===== src/rtl/mdu_seq_if.sv =====
// Request/response bus of the sequential multiply/divide unit.
// The slave modport is the unit; the master modport is the requester/consumer.
interface mdu_seq_if #(parameter int XLEN = 32);
  logic            req_valid;
  logic            req_ready;
  logic [2:0]      op;
  logic [XLEN-1:0] rs1;
  logic [XLEN-1:0] rs2;
  logic            resp_valid;
  logic            resp_ready;
  logic [XLEN-1:0] result;
  logic            busy;

  modport slave (
    input  req_valid, op, rs1, rs2, resp_ready,
    output req_ready, resp_valid, result, busy
  );

  modport master (
    output req_valid, op, rs1, rs2, resp_ready,
    input  req_ready, resp_valid, result, busy
  );
endinterface


===== src/rtl/mdu_seq.sv =====
// Iterative RV32 M-extension unit: shift-add multiply / restoring divide on
// operand magnitudes, sign fix-up in a single cycle, ready/valid handshakes.
module mdu_seq #(
  parameter int XLEN = 32
) (
  input  logic      clk,
  input  logic      rst_n,
  mdu_seq_if.slave  bus
);

  localparam logic [2:0] OP_MUL    = 3'b000;
  localparam logic [2:0] OP_MULH   = 3'b001;
  localparam logic [2:0] OP_MULHSU = 3'b010;
  localparam logic [2:0] OP_DIV    = 3'b100;
  localparam logic [2:0] OP_REM    = 3'b110;

  localparam logic [XLEN-1:0] INT_MIN = {1'b1, {(XLEN-1){1'b0}}};
  localparam logic [5:0]      LAST    = 6'(XLEN);

  typedef enum logic [1:0] {IDLE, CALC, FIX, DONE} state_e;

  state_e            state_q, state_d;
  logic [5:0]        cnt_q, cnt_d;
  logic [2:0]        op_q, op_d;
  logic              neg_q, neg_d;
  logic [XLEN-1:0]   a_q, a_d;
  logic [XLEN-1:0]   b_q, b_d;
  logic [2*XLEN-1:0] prod_q, prod_d;
  logic [XLEN-1:0]   quot_q, quot_d;
  logic [XLEN-1:0]   rem_q, rem_d;
  logic [XLEN-1:0]   result_q, result_d;

  // Operand sign decode and magnitude conversion at accept time
  logic            s1, s2, neg1, neg2, neg_in, div_zero, div_ovf;
  logic [XLEN-1:0] mag1, mag2;

  assign s1     = (bus.op == OP_MULH) || (bus.op == OP_MULHSU) ||
                  (bus.op == OP_DIV)  || (bus.op == OP_REM);
  assign s2     = (bus.op == OP_MULH) || (bus.op == OP_DIV) || (bus.op == OP_REM);
  assign neg1   = s1 & bus.rs1[XLEN-1];
  assign neg2   = s2 & bus.rs2[XLEN-1];
  assign mag1   = neg1 ? -bus.rs1 : bus.rs1;
  assign mag2   = neg2 ? -bus.rs2 : bus.rs2;
  assign neg_in = (bus.op == OP_REM) ? neg1 : (neg1 ^ neg2);

  assign div_zero = bus.op[2] && (bus.rs2 == '0);
  assign div_ovf  = bus.op[2] && !bus.op[0] && (bus.rs1 == INT_MIN) && (bus.rs2 == '1);

  // Datapath step values
  logic [XLEN:0]     mul_sum, div_shift;
  logic              div_ge;
  logic [XLEN-1:0]   div_sub;
  logic [2*XLEN-1:0] prod_fix;
  logic [XLEN-1:0]   quot_fix, rem_fix;

  assign mul_sum   = {1'b0, prod_q[2*XLEN-1:XLEN]} + (prod_q[0] ? {1'b0, a_q} : '0);
  assign div_shift = {rem_q, quot_q[XLEN-1]};
  assign div_ge    = div_shift >= {1'b0, b_q};
  assign div_sub   = div_shift[XLEN-1:0] - b_q;
  assign prod_fix  = neg_q ? -prod_q : prod_q;
  assign quot_fix  = neg_q ? -quot_q : quot_q;
  assign rem_fix   = neg_q ? -rem_q  : rem_q;

  always_comb begin
    state_d  = state_q;
    cnt_d    = cnt_q;
    op_d     = op_q;
    neg_d    = neg_q;
    a_d      = a_q;
    b_d      = b_q;
    prod_d   = prod_q;
    quot_d   = quot_q;
    rem_d    = rem_q;
    result_d = result_q;
    case (state_q)
      IDLE: if (bus.req_valid) begin
        op_d   = bus.op;
        neg_d  = neg_in;
        a_d    = mag1;
        b_d    = mag2;
        cnt_d  = '0;
        prod_d = {{XLEN{1'b0}}, mag2};
        quot_d = mag1;
        rem_d  = '0;
        if (div_zero) begin
          result_d = bus.op[1] ? bus.rs1 : '1;
          state_d  = DONE;
        end else if (div_ovf) begin
          result_d = bus.op[1] ? '0 : INT_MIN;
          state_d  = DONE;
        end else begin
          state_d  = CALC;
        end
      end
      // 32 working iterations, then one idle count step hands over to FIX
      CALC: if (cnt_q == LAST) begin
        state_d = FIX;
      end else begin
        cnt_d = cnt_q + 6'd1;
        if (op_q[2]) begin
          quot_d = {quot_q[XLEN-2:0], div_ge};
          rem_d  = div_ge ? div_sub : div_shift[XLEN-1:0];
        end else begin
          prod_d = {mul_sum, prod_q[XLEN-1:1]};
        end
      end
      FIX: begin
        case (op_q)
          OP_MUL:                  result_d = prod_fix[XLEN-1:0];
          3'b001, 3'b010, 3'b011:  result_d = prod_fix[2*XLEN-1:XLEN];
          3'b100, 3'b101:          result_d = quot_fix;
          default:                 result_d = rem_fix;
        endcase
        state_d = DONE;
      end
      DONE: if (bus.resp_ready) state_d = IDLE;
      default: state_d = IDLE;
    endcase
  end

  always_ff @(posedge clk or negedge rst_n) begin
    if (!rst_n) begin
      state_q  <= IDLE;
      cnt_q    <= '0;
      op_q     <= '0;
      neg_q    <= 1'b0;
      a_q      <= '0;
      b_q      <= '0;
      prod_q   <= '0;
      quot_q   <= '0;
      rem_q    <= '0;
      result_q <= '0;
    end else begin
      state_q  <= state_d;
      cnt_q    <= cnt_d;
      op_q     <= op_d;
      neg_q    <= neg_d;
      a_q      <= a_d;
      b_q      <= b_d;
      prod_q   <= prod_d;
      quot_q   <= quot_d;
      rem_q    <= rem_d;
      result_q <= result_d;
    end
  end

  assign bus.req_ready  = (state_q == IDLE);
  assign bus.busy       = (state_q != IDLE);
  assign bus.resp_valid = (state_q == DONE);
  assign bus.result     = (state_q == DONE) ? result_q : '0;

endmodule


===== src/flat_wrapper.sv =====
// flat-port wrapper written by rule: the top's interface ports become plain ports
module mdu_seq_flat 
#(
  parameter int XLEN = 32
)
  (clk, rst_n, bus_req_valid, bus_op, bus_rs1, bus_rs2, bus_resp_ready, bus_req_ready, bus_resp_valid, bus_result, bus_busy);
  mdu_seq_if #(.XLEN(XLEN)) bus_i ();
  input  logic clk;
  input  logic rst_n;
  input wire logic [$bits(bus_i.req_valid)-1:0] bus_req_valid;
  input wire logic [$bits(bus_i.op)-1:0] bus_op;
  input wire logic [$bits(bus_i.rs1)-1:0] bus_rs1;
  input wire logic [$bits(bus_i.rs2)-1:0] bus_rs2;
  input wire logic [$bits(bus_i.resp_ready)-1:0] bus_resp_ready;
  output wire logic [$bits(bus_i.req_ready)-1:0] bus_req_ready;
  output wire logic [$bits(bus_i.resp_valid)-1:0] bus_resp_valid;
  output wire logic [$bits(bus_i.result)-1:0] bus_result;
  output wire logic [$bits(bus_i.busy)-1:0] bus_busy;
  assign bus_i.req_valid = bus_req_valid;
  assign bus_i.op = bus_op;
  assign bus_i.rs1 = bus_rs1;
  assign bus_i.rs2 = bus_rs2;
  assign bus_i.resp_ready = bus_resp_ready;
  assign bus_req_ready = bus_i.req_ready;
  assign bus_resp_valid = bus_i.resp_valid;
  assign bus_result = bus_i.result;
  assign bus_busy = bus_i.busy;
  mdu_seq #(.XLEN(XLEN)) u_core (.clk(clk), .rst_n(rst_n), .bus(bus_i));
endmodule

===== config.mk =====
export PLATFORM = ihp-sg13g2
export DESIGN_NAME = mdu_seq_flat
export DESIGN_NICKNAME = d
export VERILOG_FILES = /design/src/rtl/mdu_seq_if.sv /design/src/rtl/mdu_seq.sv /design/src/flat_wrapper.sv
export SDC_FILE = /design/constraint.sdc
export NUM_CORES = 1
export LEC_CHECK = 0
export BUFFER_PORTS_ARGS = -buffer_cell sg13g2_buf_2
export CAP_MARGIN = 20
export CORE_MARGIN = 17
export CORE_UTILIZATION = 31
export DETAILED_ROUTE_END_ITERATION = 10
export GPL_TIMING_DRIVEN = 0
export SYNTH_ARGS = -nofsm -noshare
export SYNTH_HDL_FRONTEND = slang
export SYNTH_SLANG_ARGS = --single-unit

===== constraint.sdc =====
create_clock -name clk -period 2.88 [get_ports clk]
set_input_delay 0.288 -clock clk [delete_from_list [all_inputs] [get_ports clk]]
set_output_delay 0.288 -clock clk [all_outputs]
set_load 0.05 [all_outputs]

==> results.ini <==
[run_status]
status=finished, violations left
violations=negative setup slack

[die]
die_h_um=378
die_w_um=378
start_util=0.314
taps=0
core_um2=117000
num_io_pins=106
fp-row-count=90
dieArea_um2=143000

[grt]
grt_pass1_wl_mm=161
grt_pass1_vias=20600
grt_util_all_layers=0.0993
grt_overflow=0
antenna_found_initial=0
grt_max_degree=11

[place]
place_ws_ns=-1.23
dp_hpwl_mm=88.5
gp_congestion=0.526
dpl_cell_area_um2=38800
dpl.cell_count=3057
port_buffers=72

[clocking]
cts_buffers=39
cts_buffer_depth=3
numClockSinks=236
htree_levels=3
cts_tree=built
clock_latency_ns=0.28
root_buffer=buf_16
cts.clk_slew.worst_paths_ns=0.03

[power]
pwr-share-comb=0.579
intPower_w=0.0145
ir_drop_uv=24900
clock_power_share=0.131
p_total_w=0.0243
p_per_area_nw_per_um2=556
pwr-share-seq=0.290
p_sw_frac=0.402
p_leak_nw=4810
switchingPower_w=0.00977

[sta]
min_period_ns=3.31
report.final.slew_viol_count=0
slew_headroom=0.839
drv_fanout=0
post-route-period-util=1.15
rsz0062_at_grt=true
hold_viol_final=0
layout_setup_ws_ns=-0.433
tightest_slew_ns=0.403
setup_violations=60
fmax_mhz=302
worst_clock_skew_ns=0.00983

[drt]
drc=0
wire_per_inst_um=33.7
vias=22000
post_drt_via_cell_ratio=6.63
drtIter0Drc=1678
firstDrtPassIters=5
drt_wl_total_mm=112
ant_nets=0

[setup_path]
cp-start-kind=flip-flop
cp.arrival_ns=3.47
rr_endpoint=u_core.result_q[29]
rrSetupSlack_ns=-0.43
crit_required_ns=3.04
cp-end-kind=flip-flop
r2r-start=u_core.prod_q[2]
worstRegToRegCells=21
crit_fanout=3
worstSetupPathType=reg2reg

[logic_synthesis]
syn_nets=2861
yosysSeqAreaShare=0.315
ys_top_cells_by_area=dfrbpq_1 31%, o21ai_1 11%, xnor2_1 7.2%
netlist_area_um2=36700
yosysWarnings=1
synth_seq_cells=236
synth_cells=2790
yosysUniqueCellTypes=42
yosysTopAreaCellShare=0.315
avgSynthCellArea_um2=13.2
synth_top_cell_by_area=dfrbpq_1

[min_path]
whs_path_depth=2
min_to=u_core.a_q[0]
hold_start=bus_rs1[0]
hp-class=in2reg

[cells_and_area]
layout.cells.non_filler=3324
antennaDiodeCount=0
drive_above_1_share=0.128
ff_latch_area_um2=11600
multi_input_area_um2=21400
fill_cells=7592
synthToLayoutAreaGrowth_pct=19.1
finalInstanceArea_um2=43700
nets=3394

[run]
maxCapViolations=0

-- what timing repair did --
action,in CTS,in global routing
setup endpoints to repair,89,103
gates resized for setup,135,119
pin swaps,87,142
hold buffers,0,0
setup buffers,224,87
-- synth_stat cells, drive strengths merged --
cell           n
a21o          85
a21oi        124
a221oi        69
a22oi         28
and2          66
and3           9
and4           4
buf          405
dfrbpq       236
dlygate4sd2    1
inv           84
mux2          20
mux4           3
nand2        356
nand2b        67
nand3         58
nand3b        14
nand4         32
nor2         192
nor2b         36
nor3          93
nor4          33
o21ai        432
or2           44
or3           16
or4           18
xnor2        181
xor2          84
-- worst max-delay path, stage by stage, from the launching register on --
cell and delay (ns):
dfrbpq_2 0.18, buf_8 0.07, or4_1 0.21, or4_1 0.19
nor4_2 0.18, nand4_1 0.15, buf_2 0.12, nor4_2 0.19
nand4_1 0.14, buf_2 0.12, nand3b_1 0.12, buf_2 0.11
or4_1 0.23, nor4_2 0.15, buf_8 0.12, nand2_2 0.06
nor4_2 0.13, nand2b_1 0.10, xnor2_1 0.07, a221oi_1 0.34
nor3_2 0.11, a21o_1 0.12
-- worst max-delay path by stage --
stage / from / endpoint / slack, ns / depth (start not counted)
2_1_floorplan: u_core.prod_q[1] / u_core.result_q[29] / 0.009 / 22
3_3_place_gp: bus_rs1[2] / u_core.result_q[5] / -0.93 / 21
3_5_place_dp: bus_rs1[2] / u_core.result_q[3] / -1.23 / 22
4_1_cts: u_core.prod_q[1] / u_core.result_q[29] / -0.37 / 21
5_1_grt: u_core.prod_q[2] / u_core.result_q[29] / -0.56 / 21
6_report: u_core.prod_q[2] / u_core.result_q[29] / -0.43 / 21
-- per-layer routing --
metal,track usage,share of wire,wire length (um)
Metal5,0.000475,0.0038,425
Metal4,0.0108,0.093,10400
Metal3,0.157,0.44,48700
Metal2,0.238,0.47,52300
-- final cells by class --
class,instances,share of cell area
repair buffers,523,0.107
flip-flops and latches,236,0.265
clock buffers,41,0.0425
multi-input cells,2064,0.490
clock inverters,1,0.000249
plain buffers,375,0.0852
inverters,84,0.0107
-- power by group through the flow --
stage | combinational, W | sequential (W) | clock (W)
after CTS | 0.0132 | 0.00695 | 0.00318
after global placement | 0.0111 | 0.00699 | 0
after global routing | 0.0151 | 0.00713 | 0.00331
after floorplan | 0.00844 | 0.00687 | 0
final | 0.0141 | 0.00705 | 0.00319
after detailed placement | 0.0119 | 0.00697 | 0
-- logic make-up (layout without fill, tap and decap cells) --
kind of cell,Yosys count,after routing,synth area share
mux,23,23,0.0130
simple gates,1038,1038,0.249
xor+xnor,265,265,0.105
flops,236,236,0.315
buf+inv,490,1024,0.116
compound gates,738,738,0.203
-- flip-flops by register name, indices dropped and copies added, names as in the netlist, 2 cells and up --
name / flops
u_core.prod_q: 64
u_core.rem_q: 32
u_core.b_q: 32
u_core.cnt_q: 6
u_core.state_q: 2
u_core.result_q: 32
u_core.op_q: 3
u_core.a_q: 32
u_core.quot_q: 32
-- through the flow --
step	TNS [ns]	hold WS, ns	util
4_1_cts	-5.26	0.213	0.366
6_report	-10.08	0.239	0.374
3_5_place_dp	-68.97	0.278	0.332
5_1_grt	-21.82	0.187	0.374
2_1_floorplan	0	0.263	-
3_3_place_gp	-190.17	0.273	0.320
-- layout by cell type (no fill, tap or decap), types with 5 or more instances in the layout --
cell and n:
nor4_2 17, buf_2 127, buf_16 57, a22oi_1 28
a21oi_2 46, nand2_1 345, or3_1 14, buf_4 30
inv_1 80, nor2_2 9, o21ai_1 432, a21o_1 83
nand4_1 32, a21oi_1 78, buf_1 674, nor2_1 183
a221oi_1 69, nor3_1 53, and2_1 64, xnor2_1 181
nor2b_1 29, and3_1 9, nor4_1 16, nand2_2 11
nand3_1 58, buf_8 50, dfrbpq_1 226, nand3b_1 14
nor3_2 40, nor2b_2 7, xor2_1 84, nand2b_2 5
or2_1 41, dfrbpq_2 10, nand2b_1 62, or4_1 18
mux2_1 20
(Power assumes the default switching activity.)
